===== src/rtl/bcd_pkg.sv =====
// Shared BCD types and elaboration-time helpers for the binary-to-BCD converter.
package bcd_pkg;

    typedef logic [3:0] bcd_digit_t;

    typedef enum logic [1:0] {
        IDLE  = 2'd0,
        SHIFT = 2'd1,
        DONE  = 2'd2
    } b2b_state_t;

    // Decimal digits needed to hold 2**bin_w-1 (log10(2) ~= 0.301).
    function automatic int full_digits(input int bin_w);
        return (bin_w * 301) / 1000 + 1;
    endfunction

    function automatic int unsigned pow10(input int d);
        int unsigned r;
        r = 32'd1;
        for (int i = 0; i < d; i++) begin
            r = r * 32'd10;
        end
        return r;
    endfunction

endpackage


===== src/rtl/bcd_add3_digit.sv =====
// One double-dabble correction cell: adds 3 to a BCD digit that is 5 or more.
module bcd_add3_digit
    import bcd_pkg::*;
(
    input  bcd_digit_t digit_i,
    output bcd_digit_t digit_o
);

    // Pre-shift correction so the following left shift yields a valid BCD digit
    always_comb begin
        if (digit_i >= 4'd5) begin
            digit_o = digit_i + 4'd3;
        end else begin
            digit_o = digit_i;
        end
    end

endmodule


===== src/rtl/bin2bcd_serial.sv =====
// Iterative shift-add-3 binary-to-BCD converter, one shift per clock, valid/ready on both sides.
// Optional feature macro: BIN2BCD_OVF_SAT_EN saturates out_bcd_o to all-9s on overflow.
module bin2bcd_serial
    import bcd_pkg::*;
#(
    parameter int BIN_W  = 7,
    parameter int DIGITS = 2
) (
    input  logic                  clk_i,
    input  logic                  rst_i,
    input  logic                  in_valid_i,
    output logic                  in_ready_o,
    input  logic [BIN_W-1:0]      in_bin_i,
    output logic                  out_valid_o,
    input  logic                  out_ready_i,
    output logic [4*DIGITS-1:0]   out_bcd_o,
    output logic                  out_ovf_o
);

    localparam int FULL_D = full_digits(BIN_W);
    localparam int BCD_W  = 4 * FULL_D;
    localparam int REG_W  = BCD_W + BIN_W;
    localparam int OUT_W  = 4 * DIGITS;
    localparam int CNT_W  = $clog2(BIN_W + 1);
    localparam logic [31:0]      OVF_LIM  = 32'(pow10(DIGITS) - 32'd1);
    localparam logic [CNT_W-1:0] CNT_LOAD = CNT_W'(BIN_W);

    b2b_state_t        state_q, state_d;
    logic [CNT_W-1:0]  count_q, count_d;
    logic [BCD_W-1:0]  bcd_q, bcd_d;
    logic [BIN_W-1:0]  bin_q, bin_d;
    logic              ovf_q, ovf_d;
    logic              in_ready_q, in_ready_d;
    logic              out_valid_q, out_valid_d;
    logic [OUT_W-1:0]  out_bcd_q, out_bcd_d;
    logic              out_ovf_q, out_ovf_d;

    logic [BCD_W-1:0]  adj_s;
    logic [REG_W-1:0]  shift_s;
    logic [BCD_W-1:0]  new_bcd_s;
    logic [OUT_W-1:0]  trunc_s;

    for (genvar g = 0; g < FULL_D; g++) begin : g_add3
        bcd_add3_digit u_add3 (
            .digit_i (bcd_q[4*g +: 4]),
            .digit_o (adj_s[4*g +: 4])
        );
    end

    assign shift_s   = {adj_s, bin_q} << 1;
    assign new_bcd_s = shift_s[REG_W-1:BIN_W];
    assign trunc_s   = OUT_W'(new_bcd_s);

    // Next-state, datapath and output-register update for the IDLE/SHIFT/DONE sequence
    always_comb begin
        state_d     = state_q;
        count_d     = count_q;
        bcd_d       = bcd_q;
        bin_d       = bin_q;
        ovf_d       = ovf_q;
        in_ready_d  = in_ready_q;
        out_valid_d = out_valid_q;
        out_bcd_d   = out_bcd_q;
        out_ovf_d   = out_ovf_q;
        case (state_q)
            IDLE: begin
                if (in_valid_i && in_ready_q) begin
                    bcd_d      = '0;
                    bin_d      = in_bin_i;
                    count_d    = CNT_LOAD;
                    ovf_d      = (32'(in_bin_i) > OVF_LIM);
                    in_ready_d = 1'b0;
                    state_d    = SHIFT;
                end else begin
                    in_ready_d = 1'b1;
                end
            end
            SHIFT: begin
                bcd_d = new_bcd_s;
                bin_d = shift_s[BIN_W-1:0];
                if (count_q != '0) begin
                    count_d = count_q - CNT_W'(1);
                end else begin
                    count_d = count_q;
                end
                // The result register is loaded from the final shift, not from bcd_q
                if (count_q <= CNT_W'(1)) begin
                    state_d     = DONE;
                    out_valid_d = 1'b1;
                    out_ovf_d   = ovf_q;
`ifdef BIN2BCD_OVF_SAT_EN
                    if (ovf_q) begin
                        out_bcd_d = {DIGITS{4'h9}};
                    end else begin
                        out_bcd_d = trunc_s;
                    end
`else
                    out_bcd_d = trunc_s;
`endif
                end else begin
                    state_d = SHIFT;
                end
            end
            DONE: begin
                if (out_ready_i) begin
                    state_d     = IDLE;
                    out_valid_d = 1'b0;
                    in_ready_d  = 1'b1;
                end else begin
                    state_d = DONE;
                end
            end
            default: begin
                state_d     = IDLE;
                in_ready_d  = 1'b1;
                out_valid_d = 1'b0;
            end
        endcase
    end

    // State and datapath registers with synchronous reset
    always_ff @(posedge clk_i) begin
        if (rst_i) begin
            state_q     <= IDLE;
            count_q     <= '0;
            bcd_q       <= '0;
            bin_q       <= '0;
            ovf_q       <= 1'b0;
            in_ready_q  <= 1'b1;
            out_valid_q <= 1'b0;
            out_bcd_q   <= '0;
            out_ovf_q   <= 1'b0;
        end else begin
            state_q     <= state_d;
            count_q     <= count_d;
            bcd_q       <= bcd_d;
            bin_q       <= bin_d;
            ovf_q       <= ovf_d;
            in_ready_q  <= in_ready_d;
            out_valid_q <= out_valid_d;
            out_bcd_q   <= out_bcd_d;
            out_ovf_q   <= out_ovf_d;
        end
    end

    assign in_ready_o  = in_ready_q;
    assign out_valid_o = out_valid_q;
    assign out_bcd_o   = out_bcd_q;
    assign out_ovf_o   = out_ovf_q;

endmodule


===== config.mk =====
export PLATFORM = ihp-sg13g2
export DESIGN_NAME = bin2bcd_serial
export DESIGN_NICKNAME = d
export VERILOG_FILES = /design/src/rtl/bcd_pkg.sv /design/src/rtl/bcd_add3_digit.sv /design/src/rtl/bin2bcd_serial.sv
export SDC_FILE = /design/constraint.sdc
export NUM_CORES = 1
export LEC_CHECK = 0
export ABC_AREA = 1
export BUFFER_PORTS_ARGS = -buffer_cell sg13g2_buf_2
export CAP_MARGIN = 20
export CELL_PAD_IN_SITES_DETAIL_PLACEMENT = 1
export CELL_PAD_IN_SITES_GLOBAL_PLACEMENT = 1
export CORE_AREA = 20 20 102 105
export DETAILED_ROUTE_END_ITERATION = 8
export DIE_AREA = 0 0 122 125
export PLACE_DENSITY = 0.85
export REMOVE_ABC_BUFFERS = 1
export SLEW_MARGIN = 20
export SYNTH_ARGS = -nofsm -noshare
export SYNTH_HDL_FRONTEND = slang
export SYNTH_SLANG_ARGS = --single-unit

===== constraint.sdc =====
create_clock -name clk_i -period 1.1 [get_ports clk_i]
set_input_delay 0.11 -clock clk_i [delete_from_list [all_inputs] [get_ports clk_i]]
set_output_delay 0.11 -clock clk_i [all_outputs]
set_load 0.01 [all_outputs]

===== ihp-sg13g2_excerpts/config.mk =====
# From ihp-sg13g2/config.mk (excerpt)
# A value set with ?= is a default, which the design's own settings replace.
export DONT_USE_CELLS += \
sg13g2_lgcp_1 \
sg13g2_sighold \
sg13g2_slgcp_1 \
sg13g2_dfrbp_2
export MIN_ROUTING_LAYER    ?= Metal2
export MAX_ROUTING_LAYER    ?= Metal5

===== ihp-sg13g2_excerpts/tech.lef =====
# From ihp-sg13g2/lef/sg13g2_tech.lef (excerpt)
LAYER Metal2
  TYPE ROUTING ;
  DIRECTION VERTICAL ;
  PITCH 0.48 ;
  WIDTH 0.20 ;
END Metal2
LAYER Metal3
  TYPE ROUTING ;
  DIRECTION HORIZONTAL ;
  PITCH 0.42 ;
  WIDTH 0.20 ;
END Metal3
LAYER Metal4
  TYPE ROUTING ;
  DIRECTION VERTICAL ;
  PITCH 0.48 ;
  WIDTH 0.20 ;
END Metal4
LAYER Metal5
  TYPE ROUTING ;
  DIRECTION HORIZONTAL ;
  PITCH 0.42 ;
  WIDTH 0.20 ;
END Metal5
# From ihp-sg13g2/lef/sg13g2_stdcell.lef (excerpt)
SITE CoreSite
  CLASS CORE ;
  SIZE 0.48 BY 3.78 ;
END CoreSite

===== ihp-sg13g2_excerpts/setRC.tcl =====
# From ihp-sg13g2/setRC.tcl (excerpt)
# kohm/um and pF/um, for estimates until the routed wires are extracted.
set_layer_rc -layer Metal2 -resistance 2.53519E-03 -capacitance 1.69121E-04
set_layer_rc -layer Metal3 -resistance 1.54329E-03 -capacitance 1.82832E-04
set_layer_rc -layer Metal4 -resistance 6.31424E-04 -capacitance 1.66454E-04
set_layer_rc -layer Metal5 -resistance 6.84051E-04 -capacitance 8.57431E-05
set_wire_rc -signal -resistance 2.07259E-03 -capacitance 1.73072E-04
set_wire_rc -clock -resistance 2.48603E-03 -capacitance 1.44812E-04

===== ihp-sg13g2_excerpts/cells.lib =====
/* Parts of the Liberty data used for synthesis and timing (excerpt, values as in the source). It
   holds, for a selection of cell families, the type with the most instances after synthesis of run
   1. Some cells of the worst setup path after layout of run 1 are included. Delay tables are given
   for some arcs of that path, cut to the rows and columns near its slews and loads. Where several
   tables fit an arc's edges, the slowest sets its delay; tables that set no delay on this path are
   left out. Other cells, attributes and tables are omitted. */
/* ihp-sg13g2/lib/sg13g2_stdcell_typ_1p20V_25C.lib */
library (sg13g2_stdcell_typ_1p20V_25C) {
  delay_model : table_lookup;
  capacitive_load_unit (1,pf);
  leakage_power_unit : "1pW";
  time_unit : "1ns";
  voltage_unit : "1V";
  input_threshold_pct_fall : 50;
  input_threshold_pct_rise : 50;
  nom_temperature : 25;
  nom_voltage : 1.2;
  output_threshold_pct_fall : 50;
  output_threshold_pct_rise : 50;
  slew_lower_threshold_pct_fall : 20;
  slew_lower_threshold_pct_rise : 20;
  slew_upper_threshold_pct_fall : 80;
  slew_upper_threshold_pct_rise : 80;
  operating_conditions (sg13g2_stdcell_typ_1p20V_25C) {
    process : 1;
    temperature : 25;
    voltage : 1.2;
  }
  lu_table_template (TIMING_DELAY_7x7ds1) {
    variable_1 : input_net_transition;
    variable_2 : total_output_net_capacitance;
  }
  cell (sg13g2_a21oi_1) {
    area : 9.072;
    cell_leakage_power : 114.477;
    pin (Y) {
      direction : "output";
      function : "!((A1*A2)+B1)";
      timing () {
        related_pin : "B1";
        timing_sense : negative_unate;
        timing_type : combinational;
        when : "(A1 * !A2)";
        cell_rise (TIMING_DELAY_7x7ds1) {
          index_1 ("0.0186, 0.0966");
          index_2 ("0.001, 0.0234");
          values ( \
            "0.0442518, 0.177882", \
            "0.0714742, 0.213119" \
          );
        }
      }
    }
    pin (A1) {
      direction : "input";
      capacitance : 0.00301392;
    }
    pin (A2) {
      direction : "input";
      capacitance : 0.00304949;
    }
    pin (B1) {
      direction : "input";
      capacitance : 0.00287829;
    }
  }
  cell (sg13g2_buf_1) {
    area : 7.2576;
    pin (X) {
      direction : "output";
      function : "A";
      timing () {
        related_pin : "A";
        timing_sense : positive_unate;
        timing_type : combinational;
        cell_rise (TIMING_DELAY_7x7ds1) {
          index_1 ("0.0966, 0.174");
          index_2 ("0.001, 0.0234, 0.039");
          values ( \
            "0.0829743, 0.149228, 0.192875", \
            "0.103788, 0.170779, 0.214343" \
          );
        }
      }
    }
    pin (A) {
      direction : "input";
      capacitance : 0.00226339;
    }
  }
  cell (sg13g2_dfrbpq_1) {
    area : 48.9888;
    cell_leakage_power : 510.516;
    pin (Q) {
      direction : "output";
      function : "IQ";
      timing () {
        related_pin : "CLK";
        timing_sense : non_unate;
        timing_type : rising_edge;
        cell_fall (TIMING_DELAY_7x7ds1) {
          index_1 ("0.0186, 0.0966");
          index_2 ("0.001, 0.0234, 0.039");
          values ( \
            "0.154285, 0.209118, 0.243731", \
            "0.191894, 0.246853, 0.281603" \
          );
        }
      }
    }
    pin (CLK) {
      direction : "input";
      capacitance : 0.00276968;
    }
    pin (D) {
      direction : "input";
      capacitance : 0.00141962;
    }
    pin (RESET_B) {
      direction : "input";
      capacitance : 0.00508666;
    }
    ff (IQ,IQN) {
      clear : "RESET_B'";
      clocked_on : "CLK";
      next_state : "D";
    }
  }
  cell (sg13g2_inv_1) {
    area : 5.4432;
    cell_leakage_power : 63.0032;
    pin (Y) {
      direction : "output";
      function : "!(A)";
      timing () {
        related_pin : "A";
        timing_sense : negative_unate;
        timing_type : combinational;
        cell_rise (TIMING_DELAY_7x7ds1) {
          index_1 ("0.0186, 0.0966");
          index_2 ("0.001, 0.0234");
          values ( \
            "0.0205647, 0.0848969", \
            "0.0398334, 0.127379" \
          );
        }
      }
    }
    pin (A) {
      direction : "input";
      capacitance : 0.00286745;
    }
  }
  cell (sg13g2_nand2_1) {
    area : 7.2576;
    cell_leakage_power : 81.2456;
    pin (Y) {
      direction : "output";
      function : "!(A*B)";
    }
    pin (A) {
      direction : "input";
      capacitance : 0.00288593;
    }
    pin (B) {
      direction : "input";
      capacitance : 0.00297812;
    }
  }
  cell (sg13g2_nand2_2) {
    area : 10.8864;
    pin (Y) {
      direction : "output";
      function : "!(A*B)";
      timing () {
        related_pin : "A";
        timing_sense : negative_unate;
        timing_type : combinational;
        cell_rise (TIMING_DELAY_7x7ds1) {
          index_1 ("0.0186, 0.0966, 0.174");
          index_2 ("0.001, 0.0468");
          values ( \
            "0.0204448, 0.0866931", \
            "0.0389719, 0.129352", \
            "0.0479238, 0.162963" \
          );
        }
      }
    }
    pin (A) {
      direction : "input";
      capacitance : 0.00559162;
    }
    pin (B) {
      direction : "input";
      capacitance : 0.00571313;
    }
  }
  cell (sg13g2_o21ai_1) {
    area : 9.072;
    cell_leakage_power : 126.64;
    pin (Y) {
      direction : "output";
      function : "!((A1+A2)*B1)";
    }
    pin (A1) {
      direction : "input";
      capacitance : 0.00337155;
    }
    pin (A2) {
      direction : "input";
      capacitance : 0.0033406;
    }
    pin (B1) {
      direction : "input";
      capacitance : 0.00320963;
    }
  }
}

* Use of the excerpt's cells after synthesis of run 1
Cells by type:
- nand2_1 | number 48, area of all instances 348.4 um2
- dfrbpq_1 | number 32, area of all instances 1567.6 um2
- a21oi_1 | number 29, area of all instances 263.1 um2
- o21ai_1 | number 22, area of all instances 199.6 um2
- inv_1 | number 21, area of all instances 114.3 um2
- nand2_2 | number 3, area of all instances 32.7 um2
- buf_1 | number 2, area of all instances 14.5 um2
- other types (16) | number 39, area of all instances 390.1 um2
- total | number 196, area of all instances 2930.2 um2

* Cell delays on the worst setup path of the routed design of run 1
With extracted wires. A load is pins plus wire; the timer also models wire resistance, so a delay can differ from the table's value at that load.
Launch: path type reg-to-reg, clock arrival at the launching flip-flop 0.2148 ns
Arc by arc:
- dfrbpq_1 | timing arc CLK to Q, edge in and out rise to fall, input wire delay 0.0000 ns, slew at the input 0.0384 ns, fanout 4, output load 0.0206 pF, cell delay 0.2118 ns, output arrival 0.4266 ns
- inv_1 | timing arc A to Y, edge in and out fall to rise, input wire delay 0.0001 ns, slew at the input 0.0709 ns, fanout 2, output load 0.0098 pF, cell delay 0.0650 ns, output arrival 0.4917 ns
- nand3_1 | timing arc C to Y, edge in and out rise to fall, input wire delay 0.0000 ns, slew at the input 0.0553 ns, fanout 2, output load 0.0096 pF, cell delay 0.1223 ns, output arrival 0.6140 ns
- nand2_2 | timing arc A to Y, edge in and out fall to rise, input wire delay 0.0000 ns, slew at the input 0.1033 ns, fanout 7, output load 0.0375 pF, cell delay 0.1124 ns, output arrival 0.7265 ns
- buf_1 | timing arc A to X, edge in and out rise to rise, input wire delay 0.0009 ns, slew at the input 0.0997 ns, fanout 6, output load 0.0279 pF, cell delay 0.1625 ns, output arrival 0.8899 ns
- o21ai_1 | timing arc A1 to Y, edge in and out rise to fall, input wire delay 0.0003 ns, slew at the input 0.1198 ns, fanout 1, output load 0.0048 pF, cell delay 0.0964 ns, output arrival 0.9866 ns
- a21oi_1 | timing arc B1 to Y, edge in and out fall to rise, input wire delay 0.0000 ns, slew at the input 0.0653 ns, fanout 1, output load 0.0032 pF, cell delay 0.0743 ns, output arrival 1.0609 ns
End of the path: data arrival time 1.0609 ns, data required time 1.1882 ns, slack 0.1272 ns

==> results.txt, run 1 <==
----------------------------------------------------
[Status]
  Result of the run ... completed

[Route]
  Routed Metal4 length ... about 44 um
  Pre-Repair DR Iteration Count ... 4
  DR WL Metal3 ... 2360 um
  Metal2 routed wirelength after detailed routing ... 3070 um
  Vias per inst ... 5.44
  Number of nets with antenna violations after routing ... 0
  WL final ... about 5500 um
  Number of design-rule violations left by the first detailed-router iteration ... 46
  Post-route DRC ... 0
  Total number of vias ... roughly 1400
  Avg WL per Cell ... about 21 um

[STA]
  Final Critical Period ... between 0.9 and 1 ns
  Final hold violation count ... 0
  Highest achievable clock rate ... 1030 MHz
  Worst slew slack as a fraction of its limit ... roughly 93%
  Final critical-path share of the clock period ... between 80% and 90%
  Transition at the pin with the smallest max-transition slack ... 0.180 ns
  Finish-stage setup viols ... 0
  Setup TNS ... 0 ns
  Final max-slew violation count ... 0
  Final setup skew ... 0.00323 ns
  Unrepaired setup endpoints after global routing ... no
  Pins over their fanout limit ... 0
  Final worst hold slack ... around 0.053 ns

[CTS]
  Post-CTS setup buffers ... 0
  Maximum buffer depth of the clock tree ... 2
  Clk root buf ... sg13g2_buf_4
  Number of levels in the clock H-tree ... 3
  Number of buffers created by CTS ... 9
  Hold Buf Count CTS ... 0
  Count of instances resized after the clock tree is built ... 0
  TritonCTS sink count ... 32
  Clock latency reported for the late side of the worst-skew pair ... roughly 0.21 ns
  CTS clock-pin slew for the worst setup and hold paths ... 0.04 ns
  Clock tree from TritonCTS ... done

[Setup path]
  Critical path class ... flop to flop
  CP cell instances ... inv_1 -> nand3_1 -> nand2_2 -> buf_1 -> o21ai_1 -> a21oi_1
  Worst EP required ... about 1.2 ns
  R2R Path End ... bin_q[4]$_SDFFE_PP0P_
  Critical R2R Launch ... state_q[0]$_SDFFE_PP0P_
  Worst Path Arrival ... between 1 and 1.5 ns
  Delay of the slowest cell on the worst path ... 0.21 ns
  Largest fanout of any net on the critical path ... 7
  Count of cells along the worst register-to-register path ... 6
  CP max-delay cell ... sg13g2_dfrbpq_1
  Crit. Startpoint ... state_q[0]$_SDFFE_PP0P_
  Type of element launching the critical path ... flop
  Endpoint kind of the worst setup timing path ... flop
  Minimum setup slack among reg-to-reg paths ... about 0.13 ns
  Worst setup endpoint ... bin_q[4]$_SDFFE_PP0P_

[Placement]
  Placement Cell Area ... roughly 3400 sq um
  Total half-perimeter wirelength after legalization and detailed placement ... about 4400 um
  Weighted congestion at the end of routability-driven global placement ... between 0.4 and 0.5
  Quantity of I/O buffers inserted on ports ... 21

[GRT]
  GRT overflow ... 0
  Number of antenna violations at the first check in global routing ... 0
  GRT Overall Usage ... about 5.4%
  First-pass GRT wire length ... around 9100 um
  Vias in the first global route ... ~1500
  Pin count of the biggest net entering global routing ... 9

[Finish]
  Share of layout cells above drive strength 1 ... 15.5%
  Final design area excluding fillers ... about 3500 sq um
  Fill cell total of the finished layout ... just under 500
  Net total in the final layout ... 277
  Area Overhead vs Synth ... 19.0%
  Antenna diode count ... 0

[Synth]
  Ys flop type ... sg13g2_dfrbpq_1
  Synthesized-area fraction occupied by ao, oa, aoi and oai cells ... about 16%
  Xor and xnor fraction of the mapped netlist area ... less than 1%
  Number of distinct library cells after synthesis ... 23
  Mux contribution to synthesized area ... 0%
  Fraction of synthesized cell area taken by the top area cell type ... roughly 53%
  Most frequently used cell type in the post-synthesis netlist ... sg13g2_nand2_1
  Cell count after synthesis ... about 200
  Largest family of logic cells by synthesized area ... simple AND/OR/NAND/NOR gates
  Number of flip-flops and latches in the synthesized netlist ... 32
  Post-synthesis share of cell area spent on and, or, nand and nor gates ... between 20% and 30%
  Dominant cells by area after synthesis ... sg13g2_dfrbpq_1 (53%), sg13g2_nand2_1 (12%), sg13g2_a21oi_1 (9.0%)
  Synth top cells by count ... sg13g2_nand2_1 (48), sg13g2_dfrbpq_1 (32), sg13g2_a21oi_1 (29), sg13g2_o21ai_1 (22), sg13g2_inv_1 (21)
  Top cell type by total area after synthesis ... sg13g2_dfrbpq_1
  Post-Synthesis Mean Instance Area ... about 15 sq um
  Syn. warnings ... 1
  Cell Area, Synth ... 2930 sq um
  Sequential cell area fraction in the yosys report ... 53.5%

[Floorplan]
  Number of well-tap cells placed ... 0
  Overall die width ... between 100 and 150 um
  Starting density of the core ... between 40% and 50%
  Total die area ... between 15000 and 20000 sq um
  Placeable core region ... between 6000 and 7000 sq um
  Number of standard-cell rows in the floorplan ... 21
  Top Ports ... 22
  Die Height ... ~130 um

[Run]
  # Max-Cap Violations ... 0

[Power]
  Sequential group share of total power ... 60.3%
  Cell area power density ... between 900 and 1000 nW/um^2
  Worst-case vdd ir drop ... roughly 3800 uV
  Int Power ... around 2.5 mW
  Leakage dissipation ... between 150 and 200 nW
  Total power ... 3.30 mW
  Sw Ratio ... around a quarter
  Relative contribution of combinational cells to total power ... between 20% and 30%
  Net switching power figure ... 0.846 mW
  Clk pwr share ... ~17%

[Worst hold path]
  Worst hold path type ... input pin to flop
  Startpoint of the lowest-slack hold path ... rst_i

----------------------------------------------------
## layout by cell type, fill, tap and decap left out, drive strengths merged
cell type / instances
a21oi: 29
a22oi: 1
buf: 44
dfrbpq: 32
inv: 25
nand2: 51
nand2b: 1
nand3: 8
nand3b: 2
nor2: 10
nor2b: 2
nor3: 4
o21ai: 22
tiehi: 32
xnor2: 1
## how the worst min path moves through the flow
stage / endpoint / cells after the start
2_1_floorplan: bcd_q[0]$_SDFFE_PP0P_ / 1
3_3_place_gp: bin_q[0]$_SDFFE_PP0P_ / 2
3_5_place_dp: bin_q[0]$_SDFFE_PP0P_ / 2
4_1_cts: bin_q[0]$_SDFFE_PP0P_ / 2
5_1_grt: bin_q[0]$_SDFFE_PP0P_ / 2
6_report: bin_q[0]$_SDFFE_PP0P_ / 2
## flip-flops by register name, indices dropped and copies added (netlist names)
signal / cells
out_valid_o: 1
ovf_q: 1
in_ready_o: 1
bin_q: 7
state_q: 2
out_bcd_o: 8
out_ovf_o: 1
bcd_q: 8
count_q: 3
## logic make-up (layout without fill, tap and decap cells)
kind of cell,Yosys count,in the layout
other,1,32
AOI/OAI and AO/OA,52,52
xor gates and xnor gates,1,1
DFF,32,32
buffers and inverters,32,69
and+or+nand+nor,78,78
## critical path: cells and delay by family, from the launching register on
family	cells	cell delay [ns]
flip-flops	1	0.21
buffers and inverters	2	0.22
AND/OR/NAND/NOR	2	0.23
AO/OA/AOI/OAI	2	0.17
## metrics by stage
step	cells	setup WS [ns]	utilization [%]
finish	264	0.127	53.8
global route	264	0.0208	53.8
CTS	264	0.113	53.8
detailed placement	255	0.137	51.8
global placement	255	0.149	51.8
floorplan	220	0.139	-
## layer usage
metal	track usage (%)	part of all wire [%]	up-vias
Metal1	-	-	767
Metal5	0	0	-
Metal2	13.9	56	663
Metal3	8.38	43	6
Metal4	0	0.80	0
## power groups by stage
stage / Sequential (mW) / Clock (mW) / Combinational (mW)
3_3_place_gp: 2.01 / 0 / 0.716
5_1_grt: 2.01 / 0.634 / 0.844
4_1_cts: 2.00 / 0.581 / 0.756
3_5_place_dp: 2.01 / 0 / 0.750
2_1_floorplan: 2.00 / 0 / 0.435
6_report: 1.99 / 0.565 / 0.746
## area by class of cell
cell class / instances / area, sq um / area share, %
clock buffers: 9 / 131 / 3.75
inverters: 25 / 147 / 4.21
multi-input cells: 131 / 1110 / 31.9
flip-flops and latches: 32 / 1570 / 45.0
tie cells: 32 / 232 / 6.66
repair buffers: 35 / 296 / 8.48
Note: power is estimated with default switching activity, not from simulation.
==> run 2, diff against run 1 <==
--- a/config.mk
+++ b/config.mk
@@ -5,7 +5,6 @@
 export SDC_FILE = /design/constraint.sdc
 export NUM_CORES = 1
 export LEC_CHECK = 0
-export ABC_AREA = 1
 export BUFFER_PORTS_ARGS = -buffer_cell sg13g2_buf_2
 export CAP_MARGIN = 20
 export CELL_PAD_IN_SITES_DETAIL_PLACEMENT = 1
@@ -13,7 +12,7 @@
 export CORE_AREA = 20 20 102 105
 export DETAILED_ROUTE_END_ITERATION = 8
 export DIE_AREA = 0 0 122 125
-export PLACE_DENSITY = 0.85
+export PLACE_DENSITY = 0.82
 export REMOVE_ABC_BUFFERS = 1
 export SLEW_MARGIN = 20
 export SYNTH_ARGS = -nofsm -noshare
==> run 2 against run 1 <==
Net effect: combinational power decreased by 56%; critical path depth down 1; maximum frequency down 4.4%; via count is 11% lower; critical endpoint is now out_bcd_o[6]$_SDFFE_PP0P_; sequential cell count unchanged.
==> results.txt, run 2 <==
----------------------------------------------------
[STA]
  Final setup skew ... 0.00503 ns (+0.00179 ns)
  Final critical-path share of the clock period ... 92.5% (+4.1 points)
  Finish-stage setup viols ... 0 (unchanged)
  Final max-slew violation count ... 0 (unchanged)
  Unrepaired setup endpoints after global routing ... no
  Transition at the pin with the smallest max-transition slack ... 0.260 ns (+0.0804 ns)
  Final Critical Period ... 1.02 ns (+0.0447 ns)
  Setup TNS ... 0 ns (unchanged)
  Final hold violation count ... 0 (unchanged)
  Worst slew slack as a fraction of its limit ... 89.6% (-3.2 points)
  Highest achievable clock rate ... 983 MHz (-4.4%)
  Least setup slack across all paths after layout ... 0.0825 ns (-0.0447 ns)
  Pins over their fanout limit ... 0 (unchanged)

[Setup path]
  Count of cells along the worst register-to-register path ... 5 (-1)
  Delay of the slowest cell on the worst path ... 0.24 ns (+0.03 ns)
  Type of element launching the critical path ... flop
  Worst path buffer plus inverter count ... 1 (-1)
  Worst EP required ... 1.20 ns (about the same)
  Crit path max-delay family ... simple AND/OR/NAND/NOR gates
  CP cell instances ... nor2b_2 -> and2_2 -> buf_2 -> o21ai_1 -> a21oi_2
  R2R Path End ... out_bcd_o[6]$_SDFFE_PP0P_
  Endpoint kind of the worst setup timing path ... flop
  Largest fanout of any net on the critical path ... 8 (+1)
  Stages on the worst setup path ... 5 (-1)
  Critical R2R Launch ... state_q[0]$_SDFFE_PP0P_
  Critical path class ... flop to flop
  CP max-delay cell ... sg13g2_dfrbpq_1
  Minimum setup slack among reg-to-reg paths ... 0.08 ns (-0.04 ns)
  Worst Path Arrival ... 1.12 ns (+0.06 ns)

[Synth]
  Ys flop type ... sg13g2_dfrbpq_1
  Number of distinct library cells after synthesis ... 31 (+35%)
  Synth top cells by count ... sg13g2_dfrbpq_1 (32), sg13g2_nor2_1 (26), sg13g2_o21ai_1 (23), sg13g2_nand2_1 (19), sg13g2_a21oi_1 (14)
  Most frequently used cell type in the post-synthesis netlist ... sg13g2_dfrbpq_1
  Cell Area, Synth ... 2880 sq um (-1.6%)
  Fraction of synthesized cell area taken by the top area cell type ... 54.4% (+0.88 points)
  Syn. warnings ... 1 (unchanged)
  Dominant cells by area after synthesis ... sg13g2_dfrbpq_1 (54%), sg13g2_o21ai_1 (7.2%), sg13g2_nor2_1 (6.5%)
  Number of flip-flops and latches in the synthesized netlist ... 32 (unchanged)
  Sequential cell area fraction in the yosys report ... 54.4% (+0.88 points)
  Cell count after synthesis ... 172 (-12%)
  Top cell type by total area after synthesis ... sg13g2_dfrbpq_1
  Post-Synthesis Mean Instance Area ... 16.8 sq um (+12%)

[Finish]
  Final design area excluding fillers ... 3420 sq um (-1.9%)
  Share of layout cells above drive strength 1 ... 17.4% (+1.8 points)
  Net total in the final layout ... 249 (-10%)
  Area Overhead vs Synth ... 18.7%
  Antenna diode count ... 0 (unchanged)
  Fill cell total of the finished layout ... 473 (-3.3%)
  Most frequent cells in the layout ... sg13g2_dfrbpq_1 (32), sg13g2_tiehi (32), sg13g2_nor2_1 (26), sg13g2_o21ai_1 (23), sg13g2_buf_2 (23)
  Finished Core Util ... 52.8% (-1.0 points)

[CTS]
  Maximum buffer depth of the clock tree ... 2 (unchanged)
  Clk root buf ... sg13g2_buf_4
  Count of instances resized after the clock tree is built ... 0 (unchanged)
  Clock tree from TritonCTS ... done
  TritonCTS sink count ... 32 (unchanged)
  Number of buffers created by CTS ... 9 (unchanged)
  Hold Buf Count CTS ... 0 (unchanged)
  CTS clock-pin slew for the worst setup and hold paths ... 0.04 ns (about the same)
  Post-CTS setup buffers ... 0 (unchanged)
  Number of levels in the clock H-tree ... 3 (unchanged)
  Clock latency reported for the late side of the worst-skew pair ... 0.22 ns (about the same)

[Worst hold path]
  End of the worst hold path ... bin_q[0]$_SDFFE_PP0P_
  Startpoint of the lowest-slack hold path ... in_bin_i[0]
  Worst hold path type ... input pin to flop
  Hold depth ... 3 (+1)

[Floorplan]
  Number of standard-cell rows in the floorplan ... 21 (unchanged)
  Top Ports ... 22 (unchanged)
  Number of well-tap cells placed ... 0 (unchanged)
  Starting density of the core ... 44.5% (-0.73 points)
  Placeable core region ... 6480 sq um (unchanged)
  Overall die width ... 122 um (unchanged)
  Total die area ... 15300 sq um (unchanged)
  Die Height ... 125 um (unchanged)

[Route]
  Metal2 routed wirelength after detailed routing ... 3080 um (+0.29%)
  Number of nets with antenna violations after routing ... 0 (unchanged)
  Total number of vias ... 1284 (-11%)
  Number of design-rule violations left by the first detailed-router iteration ... 23 (-50%)
  DR WL Metal3 ... 2330 um (-1.6%)
  Pre-Repair DR Iteration Count ... 4 (unchanged)
  Vias per inst ... 5.44 (about the same)
  Post-route DRC ... 0 (unchanged)
  Avg WL per Cell ... 23.0 um (+11%)
  WL final ... 5430 um (-0.80%)
  Routed Metal4 length ... 28 um (-36%)

[Placement]
  Weighted congestion at the end of routability-driven global placement ... 0.494 (+2.6%)
  Total half-perimeter wirelength after legalization and detailed placement ... 4040 um (-8.2%)
  Quantity of I/O buffers inserted on ports ... 21 (unchanged)
  Placement Cell Area ... 3280 sq um (-2.4%)
  Pre-CTS worst setup slack ... 0.0976 ns (-0.0391 ns)

[Power]
  Sequential group share of total power ... 65.9% (+5.6 points)
  Sw Ratio ... 19.5% (-6.1 points)
  Clk pwr share ... 21.8% (+4.7 points)
  Total power ... 2.67 mW (-19%)
  Cell area power density ... 779 nW/um^2 (-18%)
  Worst-case vdd ir drop ... 2850 uV (-24%)
  Net switching power figure ... 0.521 mW (-38%)
  Int Power ... 2.15 mW (-13%)
  Relative contribution of combinational cells to total power ... 12.3% (-10 points)
  Leakage dissipation ... 176 nW (+4.6%)

[GRT]
  GRT overflow ... 0 (unchanged)
  GRT Overall Usage ... 5.36% (-0.068 points)
  Number of antenna violations at the first check in global routing ... 0 (unchanged)
  Vias in the first global route ... 1420 (-6.1%)
  Pin count of the biggest net entering global routing ... 9 (unchanged)
  First-pass GRT wire length ... 8830 um (-2.4%)

[Status]
  Result of the run ... completed

[Run]
  # Max-Cap Violations ... 0 (unchanged)

----------------------------------------------------
-- run 2: changes by cell type after synthesis, moves of 3 or more --
cell	before	now
sg13g2_nand2_1	48	19
sg13g2_nor2_1	9	26
sg13g2_a21oi_1	29	14
sg13g2_inv_1	21	7
sg13g2_nand3_1	8	1
sg13g2_mux2_1	0	6
sg13g2_a22oi_1	1	6
sg13g2_a21oi_2	0	3
sg13g2_and2_1	0	3
-- run 2: per-stage QoR --
step	cells	hold slack [ns]
after global routing	236	0.0638
after CTS	234	0.0707
after detailed placement	225	0.292
after global placement	225	0.288
after floorplan	197	0.163
final	236	0.0787
-- run 2: logic make-up after synthesis --
kind of cell	count (synthesis)	share of synthesized area (%)
and+or+nand+nor	70	20.6
AOI/OAI and AO/OA	48	16.3
DFF	32	54.4
buffers and inverters	14	4.22
muxes	6	3.78
xor gates and xnor gates	1	0.504
other	1	0.252
-- run 2: power by group through the flow --
stage / Sequential [mW] / Clock, mW / Combinational, mW
global route: 1.77 / 0.641 / 0.370
CTS: 1.76 / 0.594 / 0.330
finish: 1.76 / 0.581 / 0.329
global placement: 1.77 / 0 / 0.321
detailed placement: 1.78 / 0 / 0.326
floorplan: 1.77 / 0 / 0.203
-- run 2: routing by layer --
metal	part of all wire, %	GRT usage (%)	vias up
Metal5	0	0	-
Metal4	0.52	0	0
Metal3	43	8.47	6
Metal2	57	13.4	569
Metal1	-	-	709
-- run 2: tightest hold or removal path, stage by stage --
cell and delay [ns]:
sg13g2_buf_2 0.06, sg13g2_a22oi_1 0.06, sg13g2_nor2_1 0.04
-- run 2: area by class of cell --
class                   count  area, sq um  share of cell area (%)
repair buffers             30          259                    7.58
inverters                   8         45.4                    1.33
multi-input cells         125         1190                    34.7
flip-flops and latches     32         1570                    45.8
clock buffers               9          131                    3.82
tie cells                  32          232                    6.79
-- run 2: how the worst max path moves through the flow --
stage	start	endpoint	slack [ns]
final	state_q[0]$_SDFFE_PP0P_	out_bcd_o[6]$_SDFFE_PP0P_	0.08
after global routing	state_q[0]$_SDFFE_PP0P_	out_bcd_o[6]$_SDFFE_PP0P_	0.005
after CTS	state_q[0]$_SDFFE_PP0P_	out_bcd_o[6]$_SDFFE_PP0P_	0.05
after detailed placement	state_q[0]$_SDFFE_PP0P_	out_bcd_o[4]$_SDFFE_PP0P_	0.1
after global placement	state_q[1]$_SDFFE_PP0P_	count_q[2]$_SDFFE_PP0P_	0.12
after floorplan	state_q[0]$_SDFFE_PP0P_	out_bcd_o[4]$_SDFFE_PP0P_	0.26
==> run 3, diff against run 2 <==
--- a/config.mk
+++ b/config.mk
@@ -13,6 +13,7 @@
 export DETAILED_ROUTE_END_ITERATION = 8
 export DIE_AREA = 0 0 122 125
 export PLACE_DENSITY = 0.82
+export RECOVER_POWER = 50
 export REMOVE_ABC_BUFFERS = 1
 export SLEW_MARGIN = 20
 export SYNTH_ARGS = -nofsm -noshare
==> run 3 against run 2 <==
Net effect: first-iteration DRC count decreased by 4.3%; die area unchanged; highest routed layer unchanged; sequential power about the same; global-route usage unchanged; wire length increased by 0.22%; combinational power decreased by 3%; core utilization decreased by 0.45 points; non-clock buffer count unchanged; critical path type unchanged; critical endpoint is now count_q[2]$_SDFFE_PP0P_; design area decreased by 0.85%; register-to-register slack about the same.
==> results.txt, run 3 (synthesis results as in run 2) <==
----------------------------------------------------
[Setup path]
  Delay of the slowest cell on the worst path ... 0.22 ns (-0.02 ns)
  Worst EP required ... 1.20 ns (about the same)
  Critical path class ... flop to flop
  CP cell instances ... nand2b_1 -> buf_2 -> nor2_1 -> and3_1 -> nor3_1
  Crit path max-delay family ... simple AND/OR/NAND/NOR gates
  Minimum setup slack among reg-to-reg paths ... 0.07 ns (about the same)
  Largest fanout of any net on the critical path ... 8 (unchanged)
  CP max-delay cell ... sg13g2_dfrbpq_1
  Type of element launching the critical path ... flop
  Worst path buffer plus inverter count ... 1 (unchanged)
  Worst Path Arrival ... 1.13 ns (about the same)
  Endpoint kind of the worst setup timing path ... flop

[GRT]
  Number of antenna violations at the first check in global routing ... 0 (unchanged)
  Vias in the first global route ... 1420 (unchanged)
  Pin count of the biggest net entering global routing ... 9 (unchanged)
  First-pass GRT wire length ... 8830 um (unchanged)
  GRT Overall Usage ... 5.36% (unchanged)
  GRT overflow ... 0 (unchanged)

[Power]
  Relative contribution of combinational cells to total power ... 12.0% (-0.3 points)
  Net switching power figure ... 0.517 mW (-0.73%)
  Sequential group share of total power ... 66.2% (+0.3 points)
  Clk pwr share ... 21.8% (about the same)
  Worst-case vdd ir drop ... 3240 uV (+14%)
  Cell area power density ... 782 nW/um^2 (+0.36%)
  Int Power ... 2.14 mW (-0.43%)
  Leakage dissipation ... 177 nW (+0.50%)
  Sw Ratio ... 19.5% (-0.047 points)

[CTS]
  Clock latency reported for the late side of the worst-skew pair ... 0.22 ns (about the same)
  CTS clock-pin slew for the worst setup and hold paths ... 0.04 ns (about the same)
  Clk root buf ... sg13g2_buf_4
  TritonCTS sink count ... 32 (unchanged)
  Number of levels in the clock H-tree ... 3 (unchanged)
  Maximum buffer depth of the clock tree ... 2 (unchanged)
  Hold Buf Count CTS ... 0 (unchanged)
  Number of buffers created by CTS ... 9 (unchanged)
  Count of instances resized after the clock tree is built ... 0 (unchanged)
  Clock tree from TritonCTS ... done

[Finish]
  Share of layout cells above drive strength 1 ... 11.9% (-5.5 points)
  Storage element area ... 1570 sq um (unchanged)
  Net total in the final layout ... 249 (unchanged)
  Footprint of the multi-input gates ... 1180 sq um (-0.76%)
  Most frequent cells in the layout ... sg13g2_dfrbpq_1 (32), sg13g2_tiehi (32), sg13g2_nor2_1 (26), sg13g2_o21ai_1 (23), sg13g2_nand2_1 (20)
  Fill cell total of the finished layout ... 475 (+0.42%)
  Finished Core Util ... 52.4% (-0.45 points)
  Antenna diode count ... 0 (unchanged)
  Area Overhead vs Synth ... 17.7%

[Route]
  Total number of vias ... 1283 (-0.078%)
  Avg WL per Cell ... 23.1 um (+0.22%)
  Post-route DRC ... 0 (unchanged)
  WL final ... 5450 um (+0.22%)
  Metal2 routed wirelength after detailed routing ... 3090 um (+0.26%)
  Pre-Repair DR Iteration Count ... 4 (unchanged)
  Vias per inst ... 5.44 (about the same)
  Routed Metal4 length ... 15 um (-46%)
  Number of nets with antenna violations after routing ... 0 (unchanged)
  Number of design-rule violations left by the first detailed-router iteration ... 22 (-4.3%)
  DR WL Metal3 ... 2340 um (+0.69%)

[STA]
  Finish-stage setup viols ... 0 (unchanged)
  Least setup slack across all paths after layout ... 0.0677 ns (-0.0148 ns)
  Highest achievable clock rate ... 969 MHz (-1.4%)
  Final setup skew ... 0.00502 ns (-0.00000840 ns)
  Final critical-path share of the clock period ... 93.8% (+1.3 points)
  Final max-slew violation count ... 0 (unchanged)
  Worst slew slack as a fraction of its limit ... 89.5% (-0.16 points)
  Unrepaired setup endpoints after global routing ... no
  Pins over their fanout limit ... 0 (unchanged)
  Final hold violation count ... 0 (unchanged)
  Setup TNS ... 0 ns (unchanged)
  Transition at the pin with the smallest max-transition slack ... 0.264 ns (+0.00393 ns)
  Final Critical Period ... 1.03 ns (+0.0148 ns)

[Floorplan]
  Placeable core region ... 6480 sq um (unchanged)
  Overall die width ... 122 um (unchanged)
  Number of well-tap cells placed ... 0 (unchanged)
  Total die area ... 15300 sq um (unchanged)
  Die Height ... 125 um (unchanged)
  Number of standard-cell rows in the floorplan ... 21 (unchanged)
  Starting density of the core ... 44.5% (unchanged)
  Top Ports ... 22 (unchanged)

[Placement]
  Weighted congestion at the end of routability-driven global placement ... 0.494 (unchanged)
  Total half-perimeter wirelength after legalization and detailed placement ... 4040 um (unchanged)
  Quantity of I/O buffers inserted on ports ... 21 (unchanged)
  Pre-CTS worst setup slack ... 0.0976 ns (unchanged)

[Worst hold path]
  Worst hold path type ... input pin to flop

[Status]
  Result of the run ... completed

[Run]
  # Max-Cap Violations ... 0 (unchanged)

----------------------------------------------------
## run 3: cell types whose count changed in the layout (fill, tap and decap cells not counted)
| cell | change |
|---|---|
| sg13g2_nand2b_2 | -1 |
| sg13g2_nand2_1 | +1 |
| sg13g2_nand2_2 | -1 |
| sg13g2_nand2b_1 | +1 |
| sg13g2_buf_1 | +11 |
| sg13g2_buf_2 | -11 |
## run 3: metal layers
| layer | GRT usage, % | share of wire [%] | vias up |
|---|---|---|---|
| Metal5 | 0 | 0 | - |
| Metal4 | 0 | 0.28 | 0 |
| Metal3 | 8.47 | 43 | 2 |
| Metal2 | 13.4 | 57 | 572 |
| Metal1 | - | - | 709 |
## run 3: cell type report
type	count	share of cell area [%]
inverters	8	1.34
repair buffers	30	7.06
clock buffers	9	3.85
multi-input cells	125	34.7
flip-flops and latches	32	46.2
tie cells	32	6.84
## run 3: what timing repair did
action,in CTS,in global routing
hold endpoints to repair,0,0
setup buffers,0,2
setup endpoints to repair,0,1
## run 3: power by group through the flow
stage / combinational (mW) / clock (mW) / sequential (mW)
after global routing: 0.359 / 0.641 / 1.77
after CTS: 0.330 / 0.594 / 1.76
after global placement: 0.321 / 0 / 1.77
after detailed placement: 0.326 / 0 / 1.78
final: 0.319 / 0.579 / 1.76
after floorplan: 0.203 / 0 / 1.77
## run 3: final timing paths
path	startpoint	end	cells past startpoint
max	state_q[1]$_SDFFE_PP0P_	count_q[2]$_SDFFE_PP0P_	5
min	in_bin_i[0]	bin_q[0]$_SDFFE_PP0P_	3
max reg2reg	state_q[1]$_SDFFE_PP0P_	count_q[2]$_SDFFE_PP0P_	5
min reg2reg	out_bcd_o[1]$_SDFFE_PP0P_	out_bcd_o[1]$_SDFFE_PP0P_	2
## run 3: worst register-to-register path: cells and delay by family (launching register included)
kind | cells | stage delay (ns)
buffers and inverters | 1 | 0.19
AND/OR/NAND/NOR | 4 | 0.50
flip-flops | 1 | 0.22
## run 3: through the flow
step	hold slack (ns)	total power, mW	cell area (sq um)	cells
final	0.0777	2.65	3390	236
after detailed placement	0.292	2.10	3280	225
after floorplan	0.163	1.97	3030	197
after CTS	0.0707	2.68	3410	234
after global placement	0.288	2.09	3280	225
after global routing	0.0638	2.77	3390	236
